$ cat src/rtl/uart_tx_buffer_if.sv
// Bus/sender signal bundle for uart_tx_buffer. Defining UART_TX_BUF_OVF_CNT_EN
// adds the ovf_count field and routes it through both modports.
interface uart_tx_buffer_if #(
  parameter int DEPTH_LOG2 = 4
);
  logic                wr_en;
  logic [7:0]          wr_data;
  logic                full;
  logic                empty;
  logic [DEPTH_LOG2:0] count;
  logic                overflow;
  logic                clr_overflow;
  logic [7:0]          tx_data;
  logic                tx_trigger;
  logic                tx_enable;
  logic                tx_state;
  logic                tx_finish;
  logic                idle;
`ifdef UART_TX_BUF_OVF_CNT_EN
  logic [7:0]          ovf_count;

  modport slave (
    input  wr_en, wr_data, clr_overflow, tx_state, tx_finish,
    output full, empty, count, overflow, tx_data, tx_trigger, tx_enable, idle, ovf_count
  );

  modport master (
    output wr_en, wr_data, clr_overflow, tx_state, tx_finish,
    input  full, empty, count, overflow, tx_data, tx_trigger, tx_enable, idle, ovf_count
  );
`else
  modport slave (
    input  wr_en, wr_data, clr_overflow, tx_state, tx_finish,
    output full, empty, count, overflow, tx_data, tx_trigger, tx_enable, idle
  );

  modport master (
    output wr_en, wr_data, clr_overflow, tx_state, tx_finish,
    input  full, empty, count, overflow, tx_data, tx_trigger, tx_enable, idle
  );
`endif
endinterface

$ cat src/rtl/uart_tx_buffer.sv
// Byte FIFO plus transmit sequencer feeding the UART sender one frame at a time.
// Optional UART_TX_BUF_OVF_CNT_EN adds a saturating dropped-write counter (ovf_count).
module uart_tx_buffer #(
  parameter int DEPTH_LOG2    = 4,
  parameter int GAP_CYCLES    = 16,
  parameter int START_TIMEOUT = 1024
) (
  input  logic            sysclk,
  input  logic            reset,
  uart_tx_buffer_if.slave bus
);

  localparam int DEPTH     = 1 << DEPTH_LOG2;
  localparam int TIMER_MAX = (START_TIMEOUT > GAP_CYCLES) ? START_TIMEOUT : GAP_CYCLES;
  localparam int TIMER_W   = (TIMER_MAX > 1) ? $clog2(TIMER_MAX) : 1;

  localparam logic [DEPTH_LOG2:0] DEPTH_CNT  = (DEPTH_LOG2 + 1)'(DEPTH);
  localparam logic [TIMER_W-1:0]  START_LAST = TIMER_W'(START_TIMEOUT - 1);
  localparam logic [TIMER_W-1:0]  GAP_LAST   = TIMER_W'((GAP_CYCLES > 0) ? GAP_CYCLES - 1 : 0);

  typedef enum logic [2:0] {
    ST_IDLE,
    ST_LOAD,
    ST_KICK,
    ST_WAIT_START,
    ST_WAIT_FIN,
    ST_GAP
  } state_t;

  state_t state, state_nxt;

  logic [7:0]            mem [DEPTH];
  logic [DEPTH_LOG2-1:0] wr_ptr, rd_ptr;
  logic [DEPTH_LOG2:0]   count;
  logic [7:0]            tx_data;
  logic                  overflow;
  logic [TIMER_W-1:0]    timer;
  logic                  finish_q;

  logic full, empty, wr_accept, wr_drop;
  logic pop, trigger, enable, timer_clr;

  assign full      = (count == DEPTH_CNT);
  assign empty     = (count == '0);
  assign wr_accept = bus.wr_en && !full;
  assign wr_drop   = bus.wr_en && full;

  always_ff @(posedge sysclk) begin
    if (reset) state <= ST_IDLE;
    else       state <= state_nxt;
  end

  // Sequencer: LOAD pops exactly once per byte; re-kicks after a start timeout reuse tx_data.
  always_comb begin
    state_nxt = state;
    pop       = 1'b0;
    trigger   = 1'b0;
    enable    = 1'b0;
    timer_clr = 1'b0;
    case (state)
      ST_IDLE: begin
        if (!empty) state_nxt = ST_LOAD;
      end
      ST_LOAD: begin
        pop       = 1'b1;
        state_nxt = ST_KICK;
      end
      ST_KICK: begin
        trigger   = 1'b1;
        enable    = 1'b1;
        timer_clr = 1'b1;
        state_nxt = ST_WAIT_START;
      end
      ST_WAIT_START: begin
        enable = 1'b1;
        if (bus.tx_state)             state_nxt = ST_WAIT_FIN;
        else if (timer == START_LAST) state_nxt = ST_KICK;
      end
      ST_WAIT_FIN: begin
        enable = 1'b1;
        if (bus.tx_finish && !finish_q) begin
          timer_clr = 1'b1;
          state_nxt = (GAP_CYCLES == 0) ? ST_IDLE : ST_GAP;
        end
      end
      ST_GAP: begin
        if (timer == GAP_LAST) state_nxt = ST_IDLE;
      end
      default: state_nxt = ST_IDLE;
    endcase
  end

  always_ff @(posedge sysclk) begin
    if (wr_accept) mem[wr_ptr] <= bus.wr_data;
  end

  // Occupancy and pointers; a simultaneous write and pop leaves count unchanged.
  always_ff @(posedge sysclk) begin
    if (reset) begin
      wr_ptr   <= '0;
      rd_ptr   <= '0;
      count    <= '0;
      tx_data  <= 8'h00;
      overflow <= 1'b0;
      timer    <= '0;
      finish_q <= 1'b0;
    end else begin
      finish_q <= bus.tx_finish;
      if (wr_accept) wr_ptr <= wr_ptr + 1'b1;
      if (pop) begin
        rd_ptr  <= rd_ptr + 1'b1;
        tx_data <= mem[rd_ptr];
      end
      case ({wr_accept, pop})
        2'b10:   count <= count + 1'b1;
        2'b01:   count <= count - 1'b1;
        default: count <= count;
      endcase
      if (wr_drop)               overflow <= 1'b1;
      else if (bus.clr_overflow) overflow <= 1'b0;
      if (timer_clr) timer <= '0;
      else           timer <= timer + 1'b1;
    end
  end

`ifdef UART_TX_BUF_OVF_CNT_EN
  logic [7:0] ovf_count;

  // A drop in the same cycle as a clear restarts the count at one.
  always_ff @(posedge sysclk) begin
    if (reset) begin
      ovf_count <= 8'h00;
    end else if (wr_drop) begin
      if (bus.clr_overflow)         ovf_count <= 8'h01;
      else if (ovf_count != 8'hFF)  ovf_count <= ovf_count + 8'h01;
    end else if (bus.clr_overflow) begin
      ovf_count <= 8'h00;
    end
  end

  assign bus.ovf_count = ovf_count;
`endif

  assign bus.full       = full;
  assign bus.empty      = empty;
  assign bus.count      = count;
  assign bus.overflow   = overflow;
  assign bus.tx_data    = tx_data;
  assign bus.tx_trigger = trigger;
  assign bus.tx_enable  = enable;
  assign bus.idle       = (state == ST_IDLE) && empty;

endmodule

$ cat src/flat_wrapper.sv
// flat-port wrapper written by rule: the top's interface ports become plain ports
module uart_tx_buffer_flat 
#(
  parameter int DEPTH_LOG2    = 4,
  parameter int GAP_CYCLES    = 16,
  parameter int START_TIMEOUT = 1024
)
  (sysclk, reset, bus_wr_en, bus_wr_data, bus_clr_overflow, bus_tx_state, bus_tx_finish, bus_full, bus_empty, bus_count, bus_overflow, bus_tx_data, bus_tx_trigger, bus_tx_enable, bus_idle);
  uart_tx_buffer_if #(.DEPTH_LOG2(DEPTH_LOG2)) bus_i ();
  input  logic sysclk;
  input  logic reset;
  input wire logic [$bits(bus_i.wr_en)-1:0] bus_wr_en;
  input wire logic [$bits(bus_i.wr_data)-1:0] bus_wr_data;
  input wire logic [$bits(bus_i.clr_overflow)-1:0] bus_clr_overflow;
  input wire logic [$bits(bus_i.tx_state)-1:0] bus_tx_state;
  input wire logic [$bits(bus_i.tx_finish)-1:0] bus_tx_finish;
  output wire logic [$bits(bus_i.full)-1:0] bus_full;
  output wire logic [$bits(bus_i.empty)-1:0] bus_empty;
  output wire logic [$bits(bus_i.count)-1:0] bus_count;
  output wire logic [$bits(bus_i.overflow)-1:0] bus_overflow;
  output wire logic [$bits(bus_i.tx_data)-1:0] bus_tx_data;
  output wire logic [$bits(bus_i.tx_trigger)-1:0] bus_tx_trigger;
  output wire logic [$bits(bus_i.tx_enable)-1:0] bus_tx_enable;
  output wire logic [$bits(bus_i.idle)-1:0] bus_idle;
  assign bus_i.wr_en = bus_wr_en;
  assign bus_i.wr_data = bus_wr_data;
  assign bus_i.clr_overflow = bus_clr_overflow;
  assign bus_i.tx_state = bus_tx_state;
  assign bus_i.tx_finish = bus_tx_finish;
  assign bus_full = bus_i.full;
  assign bus_empty = bus_i.empty;
  assign bus_count = bus_i.count;
  assign bus_overflow = bus_i.overflow;
  assign bus_tx_data = bus_i.tx_data;
  assign bus_tx_trigger = bus_i.tx_trigger;
  assign bus_tx_enable = bus_i.tx_enable;
  assign bus_idle = bus_i.idle;
  uart_tx_buffer #(.DEPTH_LOG2(DEPTH_LOG2), .GAP_CYCLES(GAP_CYCLES), .START_TIMEOUT(START_TIMEOUT)) u_core (.sysclk(sysclk), .reset(reset), .bus(bus_i));
endmodule
$ cat config.mk
export PLATFORM = ihp-sg13g2
export DESIGN_NAME = uart_tx_buffer_flat
export DESIGN_NICKNAME = d
export VERILOG_FILES = /design/src/rtl/uart_tx_buffer_if.sv /design/src/rtl/uart_tx_buffer.sv /design/src/flat_wrapper.sv
export SDC_FILE = /design/constraint.sdc
export NUM_CORES = 1
export LEC_CHECK = 0
export ABC_CLOCK_PERIOD_IN_PS = 1400
export BUFFER_PORTS_ARGS = -buffer_cell sg13g2_buf_4
export CAP_MARGIN = 15
export CORE_MARGIN = 20
export CORE_UTILIZATION = 32
export CTS_CLUSTER_SIZE = 4
export DETAILED_ROUTE_END_ITERATION = 8
export HOLD_SLACK_MARGIN = 0.12
export PLACE_DENSITY_LB_ADDON = 0.15
export SYNTH_ARGS = -nofsm -noshare
export SYNTH_HDL_FRONTEND = slang
export SYNTH_SLANG_ARGS = --single-unit
$ cat constraint.sdc
create_clock -name sysclk -period 1.4 [get_ports sysclk]
set_input_delay 0.07 -clock sysclk [delete_from_list [all_inputs] [get_ports sysclk]]
set_output_delay 0.07 -clock sysclk [all_outputs]
set_load 0.02 [all_outputs]
### Word-level counts from Yosys, hierarchy flattened

Memory sizes are Yosys's and may differ from the RTL's. A register that Yosys moved wholly into a read port is not among the register bits.
Cells that the tools add are included.

* register bits after elaboration: 28
* latch bits: 0
* memory bits (writable): 128
* bits in read-only memories: 0
* logic and storage cells: 56
* memories kept: 1

* $add $sub $neg: 5
* $mul: 0
* div/mod/pow operators: 0
* $lt $le $gt $ge: 0
* eq/ne operators: 14
* shift-type cells: 0
* muxes and demuxes: 16
* bitwise operators: 0
* reductions and logical operators: 13

Memories
* u_core.mem: depth 16, width 8, read ports 1, clocked after memory_dff 1, write ports 1, line uart_tx_buffer.sv:32 `logic [7:0] mem [DEPTH];`

Operators by type and width (count)
* $pmux 3 s6: 1
* $mux 3: 5
* $add 10x1->10 const B: 1
* $eq 10x10->1 const B: 1
* $eq 10x4->1 const B: 1
* $pmux 5 s2: 1
* $add 4x1->4 const B: 2
* $mux 1: 8
* $eq 3x2->1 const B: 2
* $eq 3x3->1 const B: 2
* $add 5x1->5 const B: 1
* $eq 5x5->1 const B: 1
* $logic_not 5->1: 1
* $sub 5x1->5 const B: 1
* $logic_and 1x1->1: 4
* $ne 2x1->1 const B: 2
* $reduce_and 4->1: 1
* $reduce_bool 2->1: 2
* $eq 3x1->1 const B: 1
* $logic_not 3->1: 1
* $ne 3x2->1 const B: 1
* $reduce_or 3->1: 1
* $eq 2x1->1 const B: 1
* $eq 2x2->1 const B: 1
* other kinds (4): 5

### Logic depth before layout (Yosys ltp)

Gate-level depths: netlist of run 1.

* depth in word-level cells: 5
* mapped depth: 8
* gate-level depth less buffers: 5

### Least setup slack after synthesis of run 1

No wires, ideal clock.

* path kind: reg2reg
* from: register u_core.count[0], in the netlist u_core.bus.count[0]
* to: memory u_core.mem[10][0]
* data arrival time: 1.159 ns
* path slack: 0.118 ns
* stages on the path, launching flop included: 9
* buffers on the path: 3
* path through: dfrbpq_1 -> buf_8 -> or4_1 -> o21ai_1 -> buf_4 -> nor3_1 -> nand2_1 -> buf_2 -> mux2_1

* cells in the longest elaborated chain, start to end: 5

RTL lines
* start: declaration: line uart_tx_buffer.sv:34 `logic [DEPTH_LOG2:0] count;`
* start signal: assignment: line uart_tx_buffer.sv:115 `2'b10: count <= count + 1'b1;`
* start signal: assignment: line uart_tx_buffer.sv:116 `2'b01: count <= count - 1'b1;`
* start signal: assignment: line uart_tx_buffer.sv:117 `default: count <= count;`
* $eq 5x5->1: line uart_tx_buffer.sv:43 `assign full = (count == DEPTH_CNT);`
* $logic_not 1->1: line uart_tx_buffer.sv:45 `assign wr_accept = bus.wr_en && !full;`
* $logic_and 1x1->1: line uart_tx_buffer.sv:45
* $mux 1: line uart_tx_buffer.sv:94 `if (wr_accept) mem[wr_ptr] <= bus.wr_data;`
* $mux 1 (not written as such): line uart_tx_buffer.sv:94
* end: declaration: line uart_tx_buffer.sv:32

Every way passes these cells.

### Final worst setup path of run 1

* from: register u_core.count[3], in the netlist u_core.bus.count[3]
* to: memory u_core.mem[2][5]

Same word-level chain as after synthesis.

==> results of run 1 <==
==> layout by cell type (no fill, tap or decap), drive strengths merged, types with 5 or more instances in the layout <==
| master | synthesis | layout |
|---|---|---|
| dfrbpq | 164 | 164 |
| tiehi | 1 | 164 |
| buf | 57 | 155 |
| mux2 | 130 | 130 |
| mux4 | 40 | 40 |
| nor2 | 39 | 39 |
| nand2 | 34 | 34 |
| a21oi | 17 | 17 |
| inv | 11 | 15 |
| dlygate4sd3 | 0 | 14 |
| xor2 | 11 | 11 |
| xnor2 | 10 | 10 |
| nor3 | 9 | 9 |
| nand3 | 6 | 6 |
| nand4 | 5 | 5 |
| nor4 | 5 | 5 |
==> per-stage QoR <==
stage / hold slack [ns] / cell area [um2] / setup slack [ns] / instances
4_1_cts: 0.1410 / 17810 / 0.004678 / 841
3_5_place_dp: 0.2465 / 16040 / -0.3049 / 774
3_3_place_gp: 0.2447 / 16040 / -0.2621 / 774
2_1_floorplan: 0.1666 / 15160 / 0.1184 / 725
5_1_grt: 0.1408 / 17830 / 0.004347 / 841
6_report: 0.1380 / 17830 / 0.09490 / 841
==> worst reg2reg max path: stages (launching register included) <==
cell,delay (ns)
dfrbpq_1,0.17
or4_1,0.22
o21ai_1,0.18
buf_2,0.18
nor3_2,0.07
nand2_1,0.09
buf_8,0.12
mux2_1,0.17
==> flip-flops by register name, indices dropped and copies added, names as in the netlist <==
register and count:
u_core.bus.count 5, u_core.bus.overflow 1, u_core.bus.tx_data 8, u_core.finish_q 1, u_core.mem 128, u_core.rd_ptr 4
u_core.state 3, u_core.timer 10, u_core.wr_ptr 4
==> kinds of logic (layout without fill, tap and decap cells) <==
| logic type | after synthesis | after routing | share of synthesized area [%] |
|---|---|---|---|
| other | 1 | 164 | 0.05191 |
| multiplexers | 170 | 170 | 27.77 |
| buffers and inverters | 68 | 184 | 3.958 |
| AND/OR/NAND/NOR | 113 | 113 | 6.800 |
| AO/OA/AOI/OAI | 25 | 25 | 1.778 |
| flip-flops | 164 | 164 | 57.46 |
| XOR/XNOR | 21 | 21 | 2.180 |
==> worst paths after layout <==
path                           end  cells after the start  slack (ns)
min            u_core.bus.count[0]                      5        0.14
min reg2reg  u_core.bus.tx_data[7]                      2        0.30
max               u_core.mem[2][5]                      7        0.09
max reg2reg       u_core.mem[2][5]                      7        0.09
==> layer usage <==
layer / track usage [%] / vias to the layer above / share of wire (%)
Metal3: 9.814 / 16 / 51
Metal5: 0 / - / 0
Metal2: 11.49 / 2069 / 49
Metal4: 0 / 0 / 0.18
Metal1: - / 2564 / -
==> report_power, final <==
group	switching, W	internal, W
clock	0.00155	0.00339
sequential	0.000255	0.00732
combinational	0.00107	0.00136
==> what timing repair did <==
item	CTS	global route
endpoints found under the setup margin	8	95
hold buffers	14	0
resized for setup	1	5
pin swaps	0	1
hold endpoints to repair	125	0
==> cell type report <==
cell class | instances | area (um2)
Sequential cell | 164 | 8034
Tie cell | 164 | 1190
Timing Repair Buffer | 120 | 1602
Fill cell | 2493 | 24790
Clock inverter | 4 | 21.77
Clock buffer | 49 | 1504
Multi-Input combinational cell | 329 | 5416
Inverter | 11 | 59.88
==> flow_metrics.tcl, run 1 <==
set metrics [dict create \
    status "complete, but fails checks" \
    violations "fanout limit" \
    cts_setup_buffers 0 \
    end_kind "flip-flop" \
    total_power_w 0.01495 \
    slowest_delay_ns 0.22 \
    pin_count 33 \
    timing.fmax_ghz 0.7662 \
    yosys_warnings 1 \
    cts_tree "built" \
    cts_max_level 5 \
    cts_made_buffers 49 \
    hold_path_class "in2reg" \
    grt_pass1_wl_mm 37.36 \
    synthTopCellsByCount "dfrbpq_1, mux2_1, mux4_1, nor2_1, buf_1" \
    synth_top_cell_area_share_pct 57.46 \
    grt_pass1_vias 5391 \
    fin_skew_ns 0.01042 \
    worstSkewPairLatency_ns 0.37 \
    antenna_left 0 \
    final_util_pct 41.83 \
    setup_viol 0 \
    synth_area_per_cell_um2 24.88 \
    coreArea_um2 42620 \
    grt_max_degree 17 \
    rsz0062_at_grt "no" \
    post_route_cells_drive_above_1_share_pct 13.91 \
    path_max_fanout 8 \
    nets 853 \
    post_drt_wl_per_cell_um 28.21 \
    tightest_slew_ns 0.5608 \
    synth_top_cell_by_area "dfrbpq_1" \
    hpwlAfterDp_mm 17.89 \
    start_util_pct 32.81 \
    arrival_ns 1.56 \
    r2r_start "u_core.bus.count[3]" \
    ys_types 31 \
    clock-sinks 164 \
    vias 4649 \
    p_per_area_nw_per_um2 838.6 \
    ys_seq_area_share_pct 57.46 \
    first_iter_violations 110 \
    path_clk_slew_ns 0.03 \
    cts_max_path_buffers 3 \
    synth_seq_cells 164 \
    crit_type "reg2reg" \
    drv_slew 0 \
    maxCapViolCount 0 \
    slew_headroom_pct 77.63 \
    post-route-period-util_pct 93.22 \
    fp.dieW_um 249.0 \
    leakagePower_nw 1674 \
    worstSetupStartpoint "u_core.bus.count[3]" \
    hold_violations 0 \
    die_area_um2 62020 \
    first_pass_iters 4 \
    synth-main-ff-cell "dfrbpq_1" \
    die_height_um 249.0 \
    io_buffers 32 \
    wl_metal2_mm 11.55 \
    num_rows 54 \
    root_buffer "buf_8" \
    cp_data_required_time_ns 1.65 \
    wl_mm 23.73 \
    cp_cell_sequence "or4_1 -> o21ai_1 -> buf_2 -> nor3_2 -> nand2_1 -> buf_8 -> mux2_1" \
    synthCells 562 \
    syn2layout_area_growth_pct 27.51 \
    antenna_cells 0 \
    cp_num_buf_inv 2 \
    grt_usage_pct 5.295 \
    period_needed_ns 1.305 \
    drv_fanout 1 \
    place_congestion 0.4738 \
    wl_metal4_um 42 \
    startpoint_type "flip-flop" \
    tns_ns 0 \
    routed_via_density 5.528 \
    grt_overflow_total 0 \
    min_from "bus_wr_en" \
    drc_errors 0 \
    taps 0 \
    netlist_top_cells_area "dfrbpq_1, mux2_1, mux4_1, nor2_1, buf_1" \
    peakVddDrop_v 0.02503 \
    synth_area_um2 13980 \
    route.metal3.wl_mm 12.14 \
    synth.most_common_cell "dfrbpq_1" \
    critical_path.top_delay_family "simple AND/OR/NAND/NOR gates" \
    cp_slowest_cell "or4_1" \
    antenna_found_initial 0 \
]
Power figures use the tool's default switching activity.
==> inputs of run 2 (changes only) <==
--- a/config.mk
+++ b/config.mk
@@ -5,13 +5,14 @@
 export SDC_FILE = /design/constraint.sdc
 export NUM_CORES = 1
 export LEC_CHECK = 0
+export ABC_AREA = 1
 export ABC_CLOCK_PERIOD_IN_PS = 1400
-export BUFFER_PORTS_ARGS = -buffer_cell sg13g2_buf_4
 export CAP_MARGIN = 15
 export CORE_MARGIN = 20
 export CORE_UTILIZATION = 32
 export CTS_CLUSTER_SIZE = 4
 export DETAILED_ROUTE_END_ITERATION = 8
+export DONT_BUFFER_PORTS = 1
 export HOLD_SLACK_MARGIN = 0.12
 export PLACE_DENSITY_LB_ADDON = 0.15
 export SYNTH_ARGS = -nofsm -noshare
==> run 2 against run 1 <==
The flow still finishes with violations (fanout limit). Global-route usage up 1.2 points. Die area up 0.56%. First-iteration DRC count up 89%. Via count up 37%. Largest cell class unchanged. Largest power group unchanged.
==> flow_metrics.tcl, run 2 <==
set metrics [dict create \
    status "complete, but fails checks" \
    violations "fanout limit" \
    pin_count 33 \
    wl_metal2_mm 15.80 \
    grt_max_degree 18 \
    tns_ns 0 \
    hold_path_class "in2reg" \
    post_route_cells_drive_above_1_share_pct 11.02 \
    total_power_w 0.01459 \
    antenna_left 0 \
    netlist_top_cells_area "dfrbpq_1, o21ai_1, nand2_1, nand3_1, a21oi_1" \
    drc_errors 0 \
    grt_pass1_wl_mm 45.92 \
    fin_skew_ns 0.005588 \
    timing.fmax_ghz 0.7627 \
    hold_depth 3 \
    leakagePower_nw 1647 \
    die_area_um2 62370 \
    cts_max_level 5 \
    r2r_cells 8 \
    worstSkewPairLatency_ns 0.37 \
    nets 1174 \
    route.metal3.wl_mm 13.67 \
    routed_via_density 5.497 \
    end_kind "flip-flop" \
    cts_made_buffers 49 \
    path_clk_slew_ns 0.03 \
    die_height_um 249.7 \
    synth_seq_cells 164 \
    tightest_slew_ns 0.3649 \
    cp_data_required_time_ns 1.65 \
    synth_top_cell_area_share_pct 57.08 \
    cts_max_path_buffers 3 \
    crit_type "reg2reg" \
    ys_types 29 \
    drv_slew 0 \
    synthCells 866 \
    arrival_ns 1.56 \
    biggestRegsByFlops "u_core.mem: 128 flops, u_core.timer: 10 flops, u_core.bus.tx_data: 8 flops" \
    synth-main-ff-cell "dfrbpq_1" \
    taps 0 \
    vias 6387 \
    synth_area_um2 14080 \
    post-route-period-util_pct 93.65 \
    start_util_pct 32.95 \
    maxCapViolCount 0 \
    synth_area_per_cell_um2 16.25 \
    min_from "bus_clr_overflow" \
    synth.most_common_cell "dfrbpq_1" \
    grt_overflow_total 0 \
    fp.dieW_um 249.7 \
    dp_cells 1082 \
    first_pass_iters 4 \
    hpwlAfterDp_mm 22.26 \
    r2r_start "u_core.rd_ptr[0]" \
    path_max_fanout 8 \
    regMostFlops "u_core.mem" \
    startpoint_type "flip-flop" \
    syn2layout_area_growth_pct 25.28 \
    io_buffers 0 \
    num_rows 54 \
    p_per_area_nw_per_um2 827.5 \
    peakVddDrop_v 0.01630 \
    root_buffer "buf_8" \
    slew_headroom_pct 85.45 \
    period_needed_ns 1.311 \
    fin_cells 1162 \
    antenna_found_initial 0 \
    synthTopCellsByCount "dfrbpq_1, nand2_1, o21ai_1, nand3_1" \
    wl_mm 29.89 \
    ys_seq_area_share_pct 57.08 \
    hold_violations 0 \
    clock-sinks 164 \
    yosys_warnings 1 \
    wl_metal4_um 423 \
    worstSetupStartpoint "u_core.rd_ptr[0]" \
    holdWs_ns 0.2198 \
    place_congestion 0.4531 \
    first_iter_violations 208 \
    grt_usage_pct 6.521 \
    setup_viol 0 \
    final_common_cell "tiehi" \
    layout_common_cells "tiehi, dfrbpq_1, nand2_1" \
    coreArea_um2 42720 \
    rsz0062_at_grt "yes" \
    largest_reg_flops 128 \
    drv_fanout 1 \
    grt_pass1_vias 6721 \
    antenna_cells 0 \
    synth_top_cell_by_area "dfrbpq_1" \
    post_drt_wl_per_cell_um 25.72 \
    cts_tree "built" \
]
run 2: where the power goes:
group | total (W) | internal [W] | switching (W)
clock | 0.00498 | 0.00340 | 0.00158
combinational | 0.00213 | 0.000825 | 0.00131
sequential | 0.00748 | 0.00719 | 0.000295
run 2: area by class of cell:
class / instances / area [um2]
Tie cell: 164 / 1190
Clock buffer: 49 / 1504
Multi-Input combinational cell: 606 / 5360
Fill cell: 2697 / 25080
Inverter: 40 / 225.0
Sequential cell: 164 / 8036
Clock inverter: 4 / 21.77
Timing Repair Buffer: 135 / 1297
run 2: worst paths after layout:
kind	to	slack, ns
worst min-delay path	u_core.bus.overflow	0.22
worst max register to register	u_core.bus.tx_data[3]	0.09
worst min register to register	u_core.timer[0]	0.27
worst max-delay path	u_core.bus.tx_data[3]	0.09
run 2: metrics by stage:
| step | utilization [%] | instance area [um2] | setup WS [ns] |
|---|---|---|---|
| finish | 41.28 | 17630 | 0.08889 |
| global route | 41.28 | 17630 | -0.01752 |
| CTS | 40.81 | 17430 | 0.03802 |
| detailed placement | 36.68 | 15670 | -0.06470 |
| global placement | 36.68 | 15670 | -0.08990 |
| floorplan | - | 15260 | 0.08807 |
run 2: cells by family (layout without fill, tap and decap cells):
logic type | Yosys count | count (layout) | synth area share (%)
xor gates and xnor gates | 4 | 4 | 0.4125
other | 1 | 164 | 0.05156
DFF | 164 | 164 | 57.08
buffers and inverters | 95 | 228 | 4.976
AOI/OAI and AO/OA | 220 | 220 | 14.72
and+or+nand+nor | 382 | 382 | 22.76
run 2: repair_timing:
item                                    4_1_cts  5_1_grt
pin swaps                                     0        4
resized for setup                             5       25
endpoints found under the hold margin       118        0
hold buffers                                 14        0
endpoints found under the setup margin        8       85
setup buffers                                 0       11
run 2: worst max-delay path: stages (launching register included):
cell      delay, ns
dfrbpq_2       0.24
buf_2          0.14
buf_2          0.15
o21ai_1        0.09
a21oi_1        0.07
a221oi_1       0.05
o21ai_1        0.24
a22oi_1        0.12
a21oi_1        0.08
run 2: per-layer routing:
layer	up-vias	global-route usage [%]	part of all wire [%]
Metal3	64	11.14	46
Metal2	2859	15.35	53
Metal4	0	0	1.4
Metal5	-	0	0
Metal1	3464	-	-
==> inputs of run 3 (changes only) <==
--- a/config.mk
+++ b/config.mk
@@ -7,13 +7,13 @@
 export LEC_CHECK = 0
 export ABC_AREA = 1
 export ABC_CLOCK_PERIOD_IN_PS = 1400
+export BUFFER_PORTS_ARGS = -buffer_cell sg13g2_buf_4
 export CAP_MARGIN = 15
 export CORE_MARGIN = 20
 export CORE_UTILIZATION = 32
 export CTS_CLUSTER_SIZE = 4
 export DETAILED_ROUTE_END_ITERATION = 8
-export DONT_BUFFER_PORTS = 1
-export HOLD_SLACK_MARGIN = 0.12
+export HOLD_SLACK_MARGIN = 0.06
 export PLACE_DENSITY_LB_ADDON = 0.15
 export SYNTH_ARGS = -nofsm -noshare
 export SYNTH_HDL_FRONTEND = slang
==> run 3 against run 2 <==
The run still ends with fanout limit unresolved. Utilization up 1.0 points. Design area up 2.4%. Flip-flop and latch count unchanged. Largest power group unchanged. Sequential share of layout area down 1.1 points.
==> flow_metrics.tcl, run 3 (synthesis gave the netlist of run 2 again) <==
set metrics [dict create \
    taps 0 \
    hold_path_class "in2reg" \
    critical_path.top_delay_family "simple AND/OR/NAND/NOR gates" \
    drv_slew 0 \
    cp_slowest_cell "dfrbpq_1" \
    crit_type "reg2reg" \
    fp.dieW_um 249.7 \
    n_fill_cell 2682 \
    path_max_fanout 8 \
    antenna_cells 0 \
    cp_num_buf_inv 2 \
    hpwlAfterDp_mm 23.55 \
    peakVddDrop_v 0.04261 \
    drc_errors 0 \
    cts_max_level 5 \
    antenna_left 0 \
    post_route_cells_drive_above_1_share_pct 13.22 \
    io_buffers 32 \
    grt_usage_pct 6.674 \
    die_area_um2 62370 \
    p_per_area_nw_per_um2 817.5 \
    grt_pass1_wl_mm 46.80 \
    cts_max_path_buffers 3 \
    pin_count 33 \
    first_iter_violations 222 \
    leakagePower_nw 1630 \
    regMostFlops "u_core.mem" \
    period_needed_ns 1.265 \
    largest_reg_flops 128 \
    slew_headroom_pct 87.32 \
    total_power_w 0.01477 \
    timing.fmax_ghz 0.7907 \
    post-route-period-util_pct 90.34 \
    wl_mm 30.57 \
    syn2layout_area_growth_pct 28.32 \
    tightest_slew_ns 0.3179 \
    root_buffer "buf_8" \
    clock-sinks 164 \
    worstSkewPairLatency_ns 0.37 \
    die_height_um 249.7 \
    drv_fanout 1 \
    vias 6519 \
    antenna_found_initial 0 \
    final_util_pct 42.28 \
    coreArea_um2 42720 \
    startpoint_type "flip-flop" \
    maxCapViolCount 0 \
    cp_cell_sequence "nor2_2 -> buf_8 -> buf_1 -> a22oi_1 -> nand3_1 -> nand3_1 -> a21oi_1 -> a21oi_1 -> nor2_1" \
    hold_violations 0 \
    grt_pass1_vias 6807 \
    grt_max_degree 17 \
    layout_common_cells "dfrbpq_1, tiehi, nand2_1" \
    place_congestion 0.4557 \
    rsz0062_at_grt "no" \
    setup_viol 0 \
    violations "fanout limit" \
    slowest_delay_ns 0.21 \
    path_clk_slew_ns 0.03 \
    cts_made_buffers 49 \
    arrival_ns 1.51 \
    post_drt_wl_per_cell_um 25.58 \
    fin_skew_ns 0.005921 \
    status "complete, but fails checks" \
    first_pass_iters 4 \
    biggestRegsByFlops "u_core.mem: 128 flops, u_core.timer: 10 flops, u_core.bus.tx_data: 8 flops" \
    num_rows 54 \
    nets 1207 \
    routed_via_density 5.455 \
    cts_tree "built" \
    grt_overflow_total 0 \
    cp_data_required_time_ns 1.64 \
    start_util_pct 32.95 \
    tns_ns 0 \
    end_kind "flip-flop" \
]
[run 3: where the power goes]
group | switching [W] | internal (W)
Combinational | 0.00135 | 0.000980
Sequential | 0.000284 | 0.00719
Clock | 0.00157 | 0.00340
[run 3: layout make-up]
cell class	count	area, um2	share of cell area, %
clock buffers	49	1504	8.327
clock inverters	4	21.77	0.1205
inverters	40	219.5	1.215
multi-input cells	606	5354	29.64
flip-flops and latches	164	8034	44.48
tie cells	164	1190	6.590
repair buffers	168	1738	9.623
[run 3: per-layer routing]
| metal | part of all wire, % | vias up | GRT usage (%) | wire [um] |
|---|---|---|---|---|
| Metal2 | 51 | 2908 | 15.74 | 15740 |
| Metal3 | 46 | 74 | 11.14 | 13940 |
| Metal4 | 2.9 | 2 | 0.3159 | 883 |
| Metal1 | - | 3535 | - | - |
| Metal5 | 0.013 | - | 0 | 4 |
[run 3: final timing paths]
kind / from / end / slack, ns / depth (start not counted)
max reg2reg: u_core.rd_ptr[0] / u_core.bus.tx_data[6] / 0.14 / 9
max: u_core.rd_ptr[0] / u_core.bus.tx_data[6] / 0.14 / 9
min reg2reg: u_core.timer[0] / u_core.timer[0] / 0.27 / 1
min: bus_wr_data[1] / u_core.mem[15][1] / 0.16 / 4
[run 3: stage by stage]
step	worst slack, ns	hold slack, ns	area (um2)	cells
detailed placement	0.006516	0.2323	16240	1123
finish	0.1353	0.1569	18060	1195
global placement	0.03647	0.2274	16240	1123
floorplan	0.08807	0.1638	15260	1029
global route	0.0006932	0.1739	18060	1195
CTS	0.03459	0.1521	17960	1188
[run 3: what timing repair did]
action                     4_1_cts  5_1_grt
hold buffers                    12        0
resized for setup                1       10
setup buffers                    0        7
setup endpoints to repair        1       28
pin swaps                        0        3
hold endpoints to repair        27        0
[run 3: worst register-to-register path: cells and delay by family, from the launching register on]
family | cells | stage delay [ns]
flip-flops | 1 | 0.21
buffers and inverters | 2 | 0.21
AO/OA/AOI/OAI | 3 | 0.28
AND/OR/NAND/NOR | 4 | 0.43
